<file path="config.mk">
export PLATFORM = asap7
export DESIGN_NAME = hazard_ctrl
export DESIGN_NICKNAME = d
export VERILOG_FILES = /design/src/rtl/mips_defs.sv /design/src/rtl/instr_class.sv /design/src/rtl/hazard_ctrl.sv
export SDC_FILE = /design/constraint.sdc
export NUM_CORES = 1
export LEC_CHECK = 0
export BUFFER_PORTS_ARGS = -buffer_cell BUFx4_ASAP7_75t_R
export CORE_AREA = 0.8 0.8 8.5 5.7
export CORNER = TC
export DETAILED_ROUTE_END_ITERATION = 8
export DIE_AREA = 0 0 9.3 6.5
export GPL_ROUTABILITY_DRIVEN = 0
export PLACE_DENSITY_LB_ADDON = 0.15
export SKIP_CTS_REPAIR_TIMING = 1
export SLEW_MARGIN = 20
export SYNTH_ARGS = -nofsm -noshare
export SYNTH_HDL_FRONTEND = slang
export SYNTH_SLANG_ARGS = --single-unit
</file>
<file path="constraint.sdc">
# times in ps, capacitances in fF
create_clock -name Clk -period 300 [get_ports Clk]
set_input_delay 30 -clock Clk [delete_from_list [all_inputs] [get_ports Clk]]
set_output_delay 30 -clock Clk [all_outputs]
set_load 2 [all_outputs]
</file>
<file path="src/rtl/mips_defs.sv">
// Shared MIPS opcode/funct encodings and the Tuse/Tnew timing vocabulary
// used by the hazard controller and its instruction classifier.
package mips_defs;

  localparam logic [5:0] OP_RTYPE = 6'h00;
  localparam logic [5:0] OP_ORI   = 6'h0d;
  localparam logic [5:0] OP_LUI   = 6'h0f;
  localparam logic [5:0] OP_LW    = 6'h23;
  localparam logic [5:0] OP_SW    = 6'h2b;
  localparam logic [5:0] OP_BEQ   = 6'h04;
  localparam logic [5:0] OP_J     = 6'h02;
  localparam logic [5:0] OP_JAL   = 6'h03;

  localparam logic [5:0] FN_ADDU  = 6'h21;
  localparam logic [5:0] FN_SUBU  = 6'h23;
  localparam logic [5:0] FN_JR    = 6'h08;
  localparam logic [5:0] FN_MULT  = 6'h18;
  localparam logic [5:0] FN_MULTU = 6'h19;
  localparam logic [5:0] FN_DIV   = 6'h1a;
  localparam logic [5:0] FN_DIVU  = 6'h1b;
  localparam logic [5:0] FN_MFHI  = 6'h10;
  localparam logic [5:0] FN_MFLO  = 6'h12;
  localparam logic [5:0] FN_MTHI  = 6'h11;
  localparam logic [5:0] FN_MTLO  = 6'h13;

  localparam logic [1:0] TUSE_0    = 2'd0;
  localparam logic [1:0] TUSE_1    = 2'd1;
  localparam logic [1:0] TUSE_2    = 2'd2;
  localparam logic [1:0] TUSE_NONE = 2'd3;

  localparam logic [1:0] TNEW_0 = 2'd0;
  localparam logic [1:0] TNEW_1 = 2'd1;
  localparam logic [1:0] TNEW_2 = 2'd2;

  // A source read too early for a producer that has not yet produced: stall.
  function automatic logic reg_hazard(input logic [4:0] a3, input logic [4:0] src,
                                      input logic [1:0] tuse, input logic [1:0] tnew);
    return (a3 != 5'd0) && (a3 == src) && (tuse != TUSE_NONE) && (tuse < tnew);
  endfunction

endpackage

</file>
<file path="src/rtl/instr_class.sv">
// Combinational classifier: maps one instruction word to its register
// timing (Tuse per source, Tnew in E) and its mult/div and HI/LO roles.
module instr_class
  import mips_defs::*;
(
  input  logic [31:0] instr,
  output logic [1:0]  rs_tuse,
  output logic [1:0]  rt_tuse,
  output logic [1:0]  tnew_e,
  output logic        is_md_start,
  output logic        is_div,
  output logic        is_hilo
);

  logic [5:0] op;
  logic [5:0] fn;
  logic       unused_bits;

  assign op          = instr[31:26];
  assign fn          = instr[5:0];
  assign unused_bits = ^instr[25:6];

  // Anything not listed falls through to the defaults, i.e. behaves as a nop.
  always_comb begin
    rs_tuse     = TUSE_NONE;
    rt_tuse     = TUSE_NONE;
    tnew_e      = TNEW_0;
    is_md_start = 1'b0;
    is_div      = 1'b0;
    is_hilo     = 1'b0;
    case (op)
      OP_RTYPE: begin
        case (fn)
          FN_ADDU, FN_SUBU: begin
            rs_tuse = TUSE_1;
            rt_tuse = TUSE_1;
            tnew_e  = TNEW_1;
          end
          FN_JR: rs_tuse = TUSE_0;
          FN_MULT, FN_MULTU, FN_DIV, FN_DIVU: begin
            rs_tuse     = TUSE_1;
            rt_tuse     = TUSE_1;
            is_md_start = 1'b1;
            is_div      = (fn == FN_DIV) || (fn == FN_DIVU);
            is_hilo     = 1'b1;
          end
          FN_MFHI, FN_MFLO: begin
            tnew_e  = TNEW_1;
            is_hilo = 1'b1;
          end
          FN_MTHI, FN_MTLO: begin
            rs_tuse = TUSE_1;
            is_hilo = 1'b1;
          end
          default: ;
        endcase
      end
      OP_ORI: begin
        rs_tuse = TUSE_1;
        tnew_e  = TNEW_1;
      end
      OP_LW: begin
        rs_tuse = TUSE_1;
        tnew_e  = TNEW_2;
      end
      OP_SW: begin
        rs_tuse = TUSE_1;
        rt_tuse = TUSE_2;
      end
      OP_BEQ: begin
        rs_tuse = TUSE_0;
        rt_tuse = TUSE_0;
      end
      OP_LUI, OP_JAL, OP_J: tnew_e = TNEW_0;
      default: ;
    endcase
  end

endmodule

</file>
<file path="src/rtl/hazard_ctrl.sv">
// Pipeline stall controller: compares D-stage source timing against E/M
// producers and holds HI/LO users in D while the mult/div unit is busy.
module hazard_ctrl
  import mips_defs::*;
#(
  parameter int MULT_CYC = 5,
  parameter int DIV_CYC  = 10,
  parameter int CNT_W    = 4
) (
  input  logic        Clk,
  input  logic        Reset,
  input  logic [31:0] InstrD,
  input  logic [31:0] InstrE,
  input  logic [31:0] InstrM,
  input  logic [4:0]  A3E,
  input  logic [4:0]  A3M,
  output logic        PCEn,
  output logic        DRegEn,
  output logic        ERegFlush,
  output logic        MDBusy
);

  logic [1:0] rs_tuse_d, rt_tuse_d, tnew_e_d;
  logic       md_start_d, is_div_d, is_hilo_d;
  logic [1:0] rs_tuse_e, rt_tuse_e, tnew_e;
  logic       md_start_e, is_div_e, is_hilo_e;
  logic [1:0] rs_tuse_m, rt_tuse_m, tnew_e_m;
  logic       md_start_m, is_div_m, is_hilo_m;

  logic [1:0]       tnew_m;
  logic [4:0]       rs_d, rt_d;
  logic             hazard_e, hazard_m, md_stall, stall;
  logic [CNT_W-1:0] cnt_d, cnt_q;
  logic             unused_sig;

  instr_class u_cls_d (
    .instr(InstrD), .rs_tuse(rs_tuse_d), .rt_tuse(rt_tuse_d), .tnew_e(tnew_e_d),
    .is_md_start(md_start_d), .is_div(is_div_d), .is_hilo(is_hilo_d)
  );

  instr_class u_cls_e (
    .instr(InstrE), .rs_tuse(rs_tuse_e), .rt_tuse(rt_tuse_e), .tnew_e(tnew_e),
    .is_md_start(md_start_e), .is_div(is_div_e), .is_hilo(is_hilo_e)
  );

  instr_class u_cls_m (
    .instr(InstrM), .rs_tuse(rs_tuse_m), .rt_tuse(rt_tuse_m), .tnew_e(tnew_e_m),
    .is_md_start(md_start_m), .is_div(is_div_m), .is_hilo(is_hilo_m)
  );

  assign unused_sig = ^{tnew_e_d, md_start_d, is_div_d, rs_tuse_e, rt_tuse_e, is_hilo_e,
                        rs_tuse_m, rt_tuse_m, md_start_m, is_div_m, is_hilo_m};

  assign rs_d   = InstrD[25:21];
  assign rt_d   = InstrD[20:16];
  // Only a load still has a result outstanding once it reaches M.
  assign tnew_m = (tnew_e_m == TNEW_2) ? TNEW_1 : TNEW_0;

  always_comb begin
    hazard_e = reg_hazard(A3E, rs_d, rs_tuse_d, tnew_e) ||
               reg_hazard(A3E, rt_d, rt_tuse_d, tnew_e);
    hazard_m = reg_hazard(A3M, rs_d, rs_tuse_d, tnew_m) ||
               reg_hazard(A3M, rt_d, rt_tuse_d, tnew_m);
    md_stall = is_hilo_d && ((cnt_q != '0) || md_start_e);
    stall    = hazard_e || hazard_m || md_stall;
  end

  // A fresh mult/div in E reloads the counter even if it is still running.
  always_comb begin
    cnt_d = cnt_q;
    if (md_start_e)
      cnt_d = is_div_e ? CNT_W'(DIV_CYC) : CNT_W'(MULT_CYC);
    else if (cnt_q != '0)
      cnt_d = cnt_q - 1'b1;
  end

  always_ff @(posedge Clk) begin
    if (Reset)
      cnt_q <= '0;
    else
      cnt_q <= cnt_d;
  end

  assign PCEn      = ~stall;
  assign DRegEn    = ~stall;
  assign ERegFlush = stall;
  assign MDBusy    = (cnt_q != '0);

endmodule

</file>
### Word level (Yosys, flattened, before mapping)

Index checks and enable logic that the tools add are counted.

* input port bits: 108
* flip-flop bits (word level): 4
* memories: 0
* output and inout bits: 4
* RAM bits: 0
* bits in read-only memories: 0
* latch bits: 0

* multipliers: 0
* bitwise gates (word level): 1
* divide/modulo/power cells: 0
* muxes and demuxes: 18
* $add $sub $neg: 1
* magnitude comparators: 4
* eq/ne operators: 38
* reductions and logical operators: 33
* shift operators: 0

Operators with widths (count)
* equality test 6 x 5 -> 1 bit (second input constant): 16
* equality test 6 bit (second input constant): 10
* equality test 6 x 4 -> 1 bit (second input constant): 4
* case mux 2 bit (3 select lines): 4
* equality test 5 bit: 4
* zero test 6 bit: 3
* OR reduction 8 bit: 2
* logical AND 1 bit: 13
* 2-to-1 mux 4 bit: 3
* OR reduction 4 bit: 3
* nonzero test 5 bit: 2
* 2-to-1 mux 1 bit: 9
* equality test 6 x 3 -> 1 bit (second input constant): 1
* logical OR 1 bit: 6
* OR reduction 6 bit: 1
* less-than comparator 2 x 1 -> 1 bit: 2
* less-than comparator 2 bit: 2
* inequality test 2 bit (second input constant): 2
* case mux 2 bit (2 select lines): 1
* nonzero test 4 bit: 1
* subtractor 4 x 1 -> 4 bit (second input constant): 1
* OR reduction 3 bit: 1
* equality test 2 bit (second input constant): 1
* 2-to-1 mux 2 bit: 1
* other kinds (2): 2

### Longest topological paths before layout

Gate-level depths: netlist (run 1).

* depth after elaboration: 12
* depth in mapped cells: 7
* gate-level depth less buffers: 6

### Modules after synthesis

Synthesis (run 1) repeated with hierarchy kept, for this count alone.

* cell total of the unflattened synthesis: 184
* area total of the unflattened synthesis: 18.939 um^2

Modules (own cells, without submodules)
* instr_class: area each 3.485 um^2, times used 3, cells each 39
* hazard_ctrl: area each 8.486 um^2, times used 1, cells each 67

### Worst setup path before layout (run 1)

OpenSTA, ideal clock, no wires.

* kind: input to output
* start point: input port InstrE[26]
* end point: output port PCEn
* slack: 1.3 ps
* stages: 7
* data arrival time: 268.7 ps
* required time: 270.0 ps
* cell sequence: OR4x1 -> OR5x2 -> AND3x1 -> OR5x1 -> OAI21x1 -> NOR3x1 -> BUFx2

* word-level cells in the longest chain between the ends: 8
* elaborated cells on any way between the ends: 15
* those cells by class: order compare: 2; eq/ne: 2; mux: 2; bitwise: 1; reduce/logical: 8

Ends and longest elaborated chain
* from (decl): line hazard_ctrl.sv:13 `input logic [31:0] InstrE,`
* equality test 6 bit, or another cell as far along: line instr_class.sv:31 `case (op)`
* case mux 2 bit (3 select lines): line instr_class.sv:31
* less-than comparator 2 bit: line mips_defs.sv:38 `return (a3 != 5'd0) && (a3 == src) && (tuse != TUSE_NONE) && (tuse < tnew);`
* logical AND 1 bit: line mips_defs.sv:38
* logical OR 1 bit: line hazard_ctrl.sv:60 `hazard_e = reg_hazard(A3E, rs_d, rs_tuse_d, tnew_e) ||`
* logical OR 1 bit: line hazard_ctrl.sv:65 `stall = hazard_e || hazard_m || md_stall;`
* logical OR 1 bit *: line hazard_ctrl.sv:65
* inverter 1 bit *
* to (decl): line hazard_ctrl.sv:17 `output logic PCEn,`

Every way passes the cells marked *; elsewhere a longest branch is shown, timed or not.

### Worst setup path in the final report (run 1)

* start point: input port InstrD[26]
* end point: output port ERegFlush

* word-level cells in the longest chain between the ends: 9
* elaborated cells on any way between the ends: 28
* those cells by class: order compare: 4; eq/ne: 6; mux: 3; reduce/logical: 15

Ends and longest elaborated chain
* from (decl): line hazard_ctrl.sv:12 `input logic [31:0] InstrD,`
* equality test 6 bit, or another cell as far along: line instr_class.sv:31
* OR reduction 3 bit (no line)
* case mux 2 bit (3 select lines): line instr_class.sv:31
* inequality test 2 bit: line mips_defs.sv:38
* logical AND 1 bit (2 in a row): line mips_defs.sv:38
* logical OR 1 bit (on tied branches): line hazard_ctrl.sv:60, hazard_ctrl.sv:62
* logical OR 1 bit: line hazard_ctrl.sv:65
* logical OR 1 bit *: line hazard_ctrl.sv:65
* to (decl): line hazard_ctrl.sv:19 `output logic ERegFlush,`

Marks and branches as above.

==> results of run 1 <==
==> area by class of cell <==
class,instances,area (um2)
Timing Repair Buffer,63,6.43
Tap cell,36,1.05
Multi-Input combinational cell,88,10.5
Sequential cell,4,1.17
Fill cell,198,17.3
Inverter,14,0.612
Clock buffer,3,0.219
==> cell usage in the layout, fill, tap and decap left out, drive strengths merged, types with 2 or more instances in the layout <==
cell,instances
OA211,5
OA21,9
OAI21,2
AND5,4
AND3,11
OR4,2
XNOR2,20
NOR2,8
OR3,5
NAND3,2
INV,14
NAND2,3
AOI21,3
OR5,5
AND4,5
DFFHQN,4
BUF,66
==> critical path: stages <==
cell and delay (ps):
BUFx4 25, OR4x1 44, OR3x1 35, OA31x2 25
OA211x2 40, OR3x2 34, BUFx4 27
==> kinds of logic after synthesis <==
kind of cell	after synthesis	synth area share [%]
simple gates	46	37.7
compound gates	22	21.1
xor+xnor	20	26.1
buf+inv	15	5.58
flops	4	9.49
==> cells in the mapped netlist <==
library cell  count
XNOR2x2          20
INVx1            14
AND3x1           11
OA21x2            9
NOR2x1            8
AND4x1            5
OA211x2           5
AND5x1            4
DFFHQNx1          4
OR3x1             4
OR5x1             4
AOI21x1           3
NAND2x1           3
NAND3x1           2
OAI21x1           2
OR4x1             2
AO32x1            1
AOI211x1          1
BUFx2             1
NOR3x1            1
OA31x2            1
OR3x2             1
OR5x2             1
==> per-stage QoR <==
| step | worst slack [ps] | instances | TNS, ps |
|---|---|---|---|
| final | 8.41 | 208 | 0 |
| after global routing | 0.432 | 208 | 0 |
| after CTS | -18.3 | 207 | -49.8 |
| after detailed placement | -17.8 | 204 | -48.3 |
| after global placement | -18.1 | 204 | -48.8 |
| after floorplan | 1.32 | 107 | 0 |
==> metal layers <==
| metal | up-vias | global-route usage, % | wire, um |
|---|---|---|---|
| M7 | - | 0 | 0 |
| M6 | 0 | 0 | 0 |
| M5 | 0 | 1.83 | 18 |
| M4 | 31 | 2.56 | 29 |
| M3 | 77 | 10.4 | 118 |
| M2 | 601 | 15.0 | 138 |
| M1 | 527 | - | - |
==> where the power goes <==
group          leakage (uW)  internal (uW)  switching, uW
registers          0.000892           21.6           1.95
clock network      0.000205           10.1           6.22
logic                0.0173           50.1           29.2
==> path summary, 6_finish.rpt <==
kind | start | endpoint | slack, ps | cells past startpoint
max | InstrD[26] | ERegFlush | 8 | 7
min reg2reg | cnt_q[3] | cnt_q[3] | 73 | 2
max reg2reg | cnt_q[1] | cnt_q[1] | 111 | 6
min | Reset | cnt_q[3] | 13 | 2
==> flow_summary_export.csv, run 1 <==
group,metric,value,unit
global_routing,grt_max_degree,8,
layout,fin_nets,282,
timing,period_share,97.2,%
global_routing,grt_pass1_wl,487,um
logic_synthesis,yosysTopAreaCell,"XNOR2x2",
timing,maxSlewViolCount,0,
status,status,"finished, final reports clean",
drt,ant_nets,0,
logic_synthesis,netlist_area,12.3,um2
clock_tree,cts_tree,"done",
layout,area_growth,62.2,%
setup_path,crit_path_start_kind,"primary input",
layout,largest_register_ff_count,4,
setup_path,end_kind,"primary output",
power,power,119,uW
die,io_pins,112,
die,die_w,9.30,um
logic_synthesis,syn_inst,107,
layout,final_layout_size_suffix_gt1_share,60.5,%
placed_design,io_buffers,55,
timing,setup_violations,0,
timing,rsz0062_at_grt,"no",
drt,routed-via-count,1236,
logic_synthesis,synth_warnings,1,
power,ir_worst_vdd,1.23,mV
drt,drc_errors,0,
clock_tree,insertion_delay,34,ps
die,dieHeight,6.50,um
placed_design,place_area,19.5,um2
drt,via_per_inst,5.94,
layout,final_util,53.5,%
die,core,37.3,um2
drt,drtPass1Iterations,2,
layout,fin_area,19.9,um2
worst_hold_path,hp-class,"primary input to register",
clock_tree,clk_pin_slew,10,ps
clock_tree,root_buffer,"BUFx2",
timing,period_needed,292,ps
layout,top_register,"cnt_q",
timing,final.setup_skew,1.60,ps
setup_path,critical_path_required,270,ps
logic_synthesis,synth_top_area_share,26.1,%
clock_tree,h-tree-depth,1,
logic_synthesis,ys_seq_elements,4,
global_routing,grt_pass1_vias,1259,
global_routing,overflow,0,
timing,worst_slew_pin_slew,35.2,ps
setup_path,cp.arrival,262,ps
timing,hold_viol_final,0,
logic_synthesis,synth_area_leaders,"XNOR2x2, DFFHQNx1, AND3x1, OA21x2, NOR2x1",
die,initial_utilization,33.0,%
clock_tree,cts.sinks,4,
die,rows,18,
logic_synthesis,synth.distinct_cells,23,
clock_tree,numCtsBuffers,3,
timing,relSlewSlack,89.0,%
timing,whs,13.0,ps
logic_synthesis,synth.net_count,215,
placed_design,dp_hpwl,278,um
drt,drt_iter0_markers,4,
timing,clock.fmax,3.43,GHz
layout,antenna_cells,0,
logic_synthesis,syn_area_per_cell,0.115,um2
global_routing,track_usage,6.10,%
power,power_leakage,0.0184,uW
drt,drt_wl_total,305,um
die,design.die.area,60.5,um2
clock_tree,clockBufferDepth,2,
layout,top_regs,"cnt_q: 4 flops",
drt,wl_per_cell,1.47,um
setup_path,path_class,"primary input to primary output",
job,maxCapViolations,0,
power,powerDensity,5980,nW/um2
setup_path,worstPathMaxFanout,4,
logic_synthesis,ys_seq_area_share,9.49,%
Note: power is estimated with default switching activity, not from simulation.
==> run 2, diff against run 1 <==
--- a/config.mk
+++ b/config.mk
@@ -5,11 +5,13 @@
 export SDC_FILE = /design/constraint.sdc
 export NUM_CORES = 1
 export LEC_CHECK = 0
+export ABC_AREA = 1
 export BUFFER_PORTS_ARGS = -buffer_cell BUFx4_ASAP7_75t_R
-export CORE_AREA = 0.8 0.8 8.5 5.7
+export CAP_MARGIN = 10
+export CORE_AREA = 0.8 0.8 9.6 6.4
 export CORNER = TC
 export DETAILED_ROUTE_END_ITERATION = 8
-export DIE_AREA = 0 0 9.3 6.5
+export DIE_AREA = 0 0 10.4 7.2
 export GPL_ROUTABILITY_DRIVEN = 0
 export PLACE_DENSITY_LB_ADDON = 0.15
 export SKIP_CTS_REPAIR_TIMING = 1
==> run 2 against run 1 <==
  * Clock skew down 0.56 ps
  * Clock power about the same
  * Sequential cell count unchanged
  * Maximum frequency fell by 0.80%
  * Sequential power increased by 14%
  * Critical path depth grew 3
  * Synthesized area rose by 62%
  * Combinational power grew 41%
  * Count of clock-buffer cells in the layout unchanged
  * Non-clock buffer count down 6
  * Largest power group unchanged
  * Highest routed layer unchanged
==> flow_summary_export.csv, run 2 <==
group,metric,value,unit
drt,drt_wl_total,368,um
drt,via_per_inst,5.58,
layout,top_regs,"cnt_q: 4 flops",
die,dieHeight,7.20,um
die,core,47.2,um2
layout,fin_area,27.1,um2
layout,fillCellCount,304,
placed_design,dp_hpwl,353,um
setup_path,end_kind,"primary output",
logic_synthesis,syn_area_per_cell,0.106,um2
drt,wl_m2,181,um
setup_path,slowest_stage,"DFFHQNx1",
power,ir_worst_vdd,1.58,mV
logic_synthesis,synth.net_count,296,
drt,routed-wl-m4,24,um
logic_synthesis,yosysTopAreaCell,"NOR2x1",
die,rows,20,
logic_synthesis,netlist_area,19.9,um2
layout,top_register,"cnt_q",
die,die_w,10.4,um
status,status,"finished, final reports clean",
placed_design,io_buffers,55,
setup_path,r2r_slack,95,ps
die,design.die.area,74.9,um2
clock_tree,cts.sinks,4,
logic_synthesis,ys_seq_area_share,5.86,%
timing,final.setup_skew,1.04,ps
setup_path,slowest_delay,61,ps
layout,final_util,57.4,%
setup_path,cp.arrival,264,ps
layout,final_cell_mix,"BUFx4, NOR2x1, INVx1",
setup_path,crit_buf_inv,2,
setup_path,path_class,"register to primary output",
worst_hold_path,hp-class,"primary input to register",
setup_path,crit_chain,"NAND2x2, NOR2x2, NAND2x2, AOI21x1, NOR2x1, INVx1, OAI21x1, AOI21x1, NAND2x2, BUFx6f",
clock_tree,clk_pin_slew,9,ps
timing,worst_slew_pin_slew,72.8,ps
timing,period_needed,294,ps
power,power_leakage,0.0229,uW
layout,final_layout_size_suffix_gt1_share,43.7,%
logic_synthesis,synth.most_common_cell,"NOR2x1",
drt,drc_errors,0,
drt,wl_per_cell,1.28,um
clock_tree,clockBufferDepth,2,
timing,period_share,98.0,%
layout,fin_nets,357,
setup_path,crit_cells,10,
power,powerDensity,5720,nW/um2
logic_synthesis,synth_warnings,1,
setup_path,critical_path_required,270,ps
logic_synthesis,syn_inst,188,
timing,relSlewSlack,77.2,%
placed_design,place_area,26.6,um2
drt,ant_nets,0,
global_routing,overflow,0,
global_routing,grt_pass1_wl,636,um
layout,final_common_cell,"BUFx4",
clock_tree,root_buffer,"BUFx2",
layout,antenna_cells,0,
layout,area_growth,36.2,%
global_routing,track_usage,6.43,%
worst_hold_path,holdPathEnd,"cnt_q[3]",
logic_synthesis,async_flop_share,0,%
setup_path,r2r-start,"cnt_q[1]",
timing,clock.fmax,3.40,GHz
drt,drt_iter0_markers,13,
layout,multiInputGateArea,17.0,um2
global_routing,grt_max_degree,7,
setup_path,reg2regPathDepth,7,
layout,seqCellArea,1.17,um2
die,io_pins,112,
global_routing,grt_pass1_vias,1623,
timing,setup_violations,0,
logic_synthesis,synth_top_area_share,16.3,%
setup_path,r2r_end,"cnt_q[2]",
setup_path,cpMostUsedCell,"NAND2x2",
logic_synthesis,synth.distinct_cells,25,
setup_path,critPathTopFamily,"simple AND/OR/NAND/NOR gates",
drt,drtPass1Iterations,4,
timing,rsz0062_at_grt,"yes",
setup_path,worstPathMaxFanout,3,
clock_tree,h-tree-depth,1,
clock_tree,insertion_delay,34,ps
logic_synthesis,ys.flop_type,"DFFHQNx1",
setup_path,crit_path_start_kind,"register",
clock_tree,cts_tree,"done",
timing,maxSlewViolCount,0,
timing,hold_viol_final,0,
drt,m3_length,138,um
worst_hold_path,min_from,"Reset",
drt,routed-via-count,1601,
logic_synthesis,ys_seq_elements,4,
logic_synthesis,synth_area_leaders,"NOR2x1, NAND3x1, AOI21x1, XNOR2x2, INVx1",
layout,largest_register_ff_count,4,
logic_synthesis,netlist_top_cells_count,"NOR2x1, INVx1, NAND2x1",
clock_tree,numCtsBuffers,3,
job,maxCapViolations,0,
die,initial_utilization,42.2,%
worst_hold_path,min_path_cells,2,
[run 2: cell count changes after synthesis, sizes merged, moves of 7 or more]
cell	before	now
AOI21	3	13
NOR2	8	43
XNOR2	20	9
NAND3	2	13
OA21	9	1
INV	14	37
XOR2	0	7
NAND2	3	24
OAI21	2	11
[run 2: worst register-to-register path: cells and delay by family, from the launching register on]
family / cells / stage delay [ps]
buffers and inverters: 1 / 22
DFF: 1 / 61
and+or+nand+nor: 5 / 94
AOI/OAI and AO/OA: 1 / 16
[run 2: layer usage]
metal / share of wire, % / track usage [%] / vias up
M2: 49 / 17.3 / 786
M7: 0 / 0 / -
M5: 6.5 / 2.19 / 0
M3: 38 / 10.5 / 79
M1: - / - / 702
M6: 0 / 0 / 0
M4: 6.5 / 1.39 / 34
[run 2: cells by family after synthesis]
| logic type | after synthesis | synth area share, % |
|---|---|---|
| and+or+nand+nor | 99 | 54.5 |
| AOI/OAI and AO/OA | 31 | 17.8 |
| DFF | 4 | 5.86 |
| xor gates and xnor gates | 16 | 12.9 |
| buffers and inverters | 38 | 8.93 |
[run 2: cell type report]
cell class,count,share of cell area [%]
multi-input combinational,146,62.8
inverter,37,6.29
clock buffer,3,0.806
sequential,4,4.30
tap,40,4.30
timing repair buffer,57,21.5
[run 2: how the worst max path moves through the flow]
stage | start | endpoint | slack [ps]
after CTS | cnt_q[1] | ERegFlush | -7
final | cnt_q[1] | ERegFlush | 6
after global routing | cnt_q[1] | ERegFlush | -9
after global placement | InstrD[3] | ERegFlush | 31
after floorplan | cnt_q[1] | PCEn | 48
after detailed placement | InstrD[3] | ERegFlush | 30
[run 2: stage by stage]
step | setup TNS, ps | total power (uW) | worst slack, ps | hold WS [ps] | cells
2_1_floorplan | 0 | 95.0 | 48.3 | 24.7 | 188
3_3_place_gp | 0 | 130 | 31.3 | 51.1 | 282
3_5_place_dp | 0 | 130 | 30.3 | 51.1 | 282
4_1_cts | -7.41 | 147 | -7.41 | 13.7 | 285
5_1_grt | -10.8 | 162 | -9.05 | 12.9 | 287
6_report | 0 | 155 | 6.06 | 14.2 | 287
[run 2: where the power goes]
group | internal (uW) | switching, uW | leakage [uW]
Combinational | 59.0 | 53.1 | 0.0218
Clock | 10.0 | 6.05 | 0.000205
Sequential | 23.4 | 3.48 | 0.000886
Total | 92.4 | 62.6 | 0.0229
==> run 3, diff against run 2 <==
--- a/config.mk
+++ b/config.mk
@@ -13,7 +13,7 @@
 export DETAILED_ROUTE_END_ITERATION = 8
 export DIE_AREA = 0 0 10.4 7.2
 export GPL_ROUTABILITY_DRIVEN = 0
-export PLACE_DENSITY_LB_ADDON = 0.15
+export PLACE_DENSITY = 0.82
 export SKIP_CTS_REPAIR_TIMING = 1
 export SLEW_MARGIN = 20
 export SYNTH_ARGS = -nofsm -noshare
==> run 3 against run 2 <==
  * Via count shrank 0.81%
  * Global-route usage shrank 0.087 points
  * Critical path depth is the same
  * Sequential cell count is the same
  * Critical path type unchanged
  * Largest cell class unchanged
==> flow_summary_export.csv, run 3 (synthesis gave the netlist of run 2 again) <==
group,metric,value,unit
global_routing,grt_pass1_vias,1611,
setup_path,crit_path_start_kind,"register",
drt,drt_iter0_markers,13,
setup_path,worstPathMaxFanout,3,
layout,top_regs,"cnt_q: 4 flops",
layout,multiInputGateArea,17.0,um2
setup_path,path_class,"register to primary output",
worst_hold_path,hp-class,"primary input to register",
setup_path,critical_path_required,270,ps
setup_path,slowest_stage,"DFFHQNx1",
timing,maxSlewViolCount,0,
die,die_w,10.4,um
clock_tree,numCtsBuffers,3,
layout,area_growth,36.6,%
layout,antenna_cells,0,
placed_design,dp_hpwl,347,um
die,io_pins,112,
timing,relSlewSlack,76.6,%
layout,final_common_cell,"BUFx4",
power,sequentialPowerShare,16.7,%
clock_tree,cts_tree,"done",
placed_design,post-place-ws,31.6,ps
timing,clock.fmax,3.47,GHz
setup_path,cp.arrival,258,ps
power,internal-power,96.1,uW
layout,stdcell_count,288,
layout,final_cell_mix,"BUFx4, NOR2x1, INVx1",
setup_path,reg2regPathDepth,7,
layout,seqCellArea,1.17,um2
die,core,47.2,um2
die,rows,20,
placed_design,place_inst,282,
clock_tree,root_buffer,"BUFx2",
timing,setup_violations,0,
die,dieHeight,7.20,um
clock_tree,cts.sinks,4,
drt,drt_wl_total,356,um
power,power_leakage,0.0230,uW
timing,period_needed,288,ps
status,status,"finished, final reports clean",
layout,largest_register_ff_count,4,
power,ir_worst_vdd,2.31,mV
layout,fillCellCount,275,
global_routing,overflow,0,
drt,drtPass1Iterations,2,
drt,wl_per_cell,1.24,um
power,p_clk_share,10.3,%
clock_tree,clockBufferDepth,2,
power,power,160,uW
drt,drc_errors,0,
timing,setup_ws,11.8,ps
global_routing,grt_pass1_wl,639,um
power,p_switching,64.2,uW
global_routing,grt_max_degree,7,
power,powerDensity,5890,nW/um2
setup_path,crit_chain,"NAND2x2, NOR2x2, NAND2x2, AOI21x1, NOR2x1, INVx1, OAI21x1, AOI21x1, NAND2x2, BUFx6f",
power,p_sw_share,40.1,%
drt,routed-via-count,1588,
clock_tree,clk_pin_slew,10,ps
clock_tree,insertion_delay,35,ps
setup_path,end_kind,"primary output",
drt,ant_nets,0,
timing,final.setup_skew,1.70,ps
global_routing,track_usage,6.34,%
timing,worst_slew_pin_slew,75.0,ps
layout,top_register,"cnt_q",
placed_design,io_buffers,55,
layout,final_util,57.6,%
job,maxCapViolations,0,
setup_path,cpMostUsedCell,"NAND2x2",
timing,tns,0,ps
drt,via_per_inst,5.51,
die,design.die.area,74.9,um2
setup_path,slowest_delay,61,ps
layout,final_layout_size_suffix_gt1_share,44.0,%
clock_tree,h-tree-depth,1,
setup_path,r2r_slack,99,ps
power,p_comb_share,73.0,%
timing,hold_viol_final,0,
timing,period_share,96.1,%
die,initial_utilization,42.2,%
layout,fin_nets,358,
worst_hold_path,min_path_cells,2,
run 3: cell types whose count changed in the layout (fill, tap and decap cells not counted), sizes merged:
cell  change
BUF       +1
run 3: metal layers:
layer  vias up  track usage (%)  wire, um
M2         779             15.8       167
M5           0             1.12        11
M4          21             2.40        29
M3          84             11.4       148
M1         704                -         -
M6           0                0         0
M7           -                0         0
run 3: critical path: cells and delay by family (launching register included):
kind	cells	cell delay, ps
DFF	1	61
AOI/OAI and AO/OA	3	40
buffers and inverters	2	31
and+or+nand+nor	5	89
run 3: worst paths after layout:
kind,startpoint,to
hold reg to reg,cnt_q[3],cnt_q[3]
setup reg to reg,cnt_q[0],cnt_q[2]
hold / removal,Reset,cnt_q[3]
setup / recovery,cnt_q[0],ERegFlush
run 3: through the flow:
step	hold slack [ps]	instance area (um2)
after floorplan	24.7	19.9
after global placement	51.0	26.6
after detailed placement	50.7	26.6
after CTS	13.8	26.8
after global routing	12.9	27.2
final	13.8	27.2
run 3: power groups by stage:
stage	registers (uW)	logic [uW]	clock network, uW
2_1_floorplan	26.9	68.1	0
3_3_place_gp	27.2	102	0
3_5_place_dp	27.2	104	0
4_1_cts	26.9	104	16.5
5_1_grt	27.1	123	17.5
6_report	26.8	117	16.5
run 3: layout make-up:
type / instances / share of cell area (%)
inverter: 37 / 6.27
timing repair buffer: 58 / 21.8
clock buffer: 3 / 0.804
tap: 40 / 4.29
multi-input combinational: 146 / 62.6
sequential: 4 / 4.29
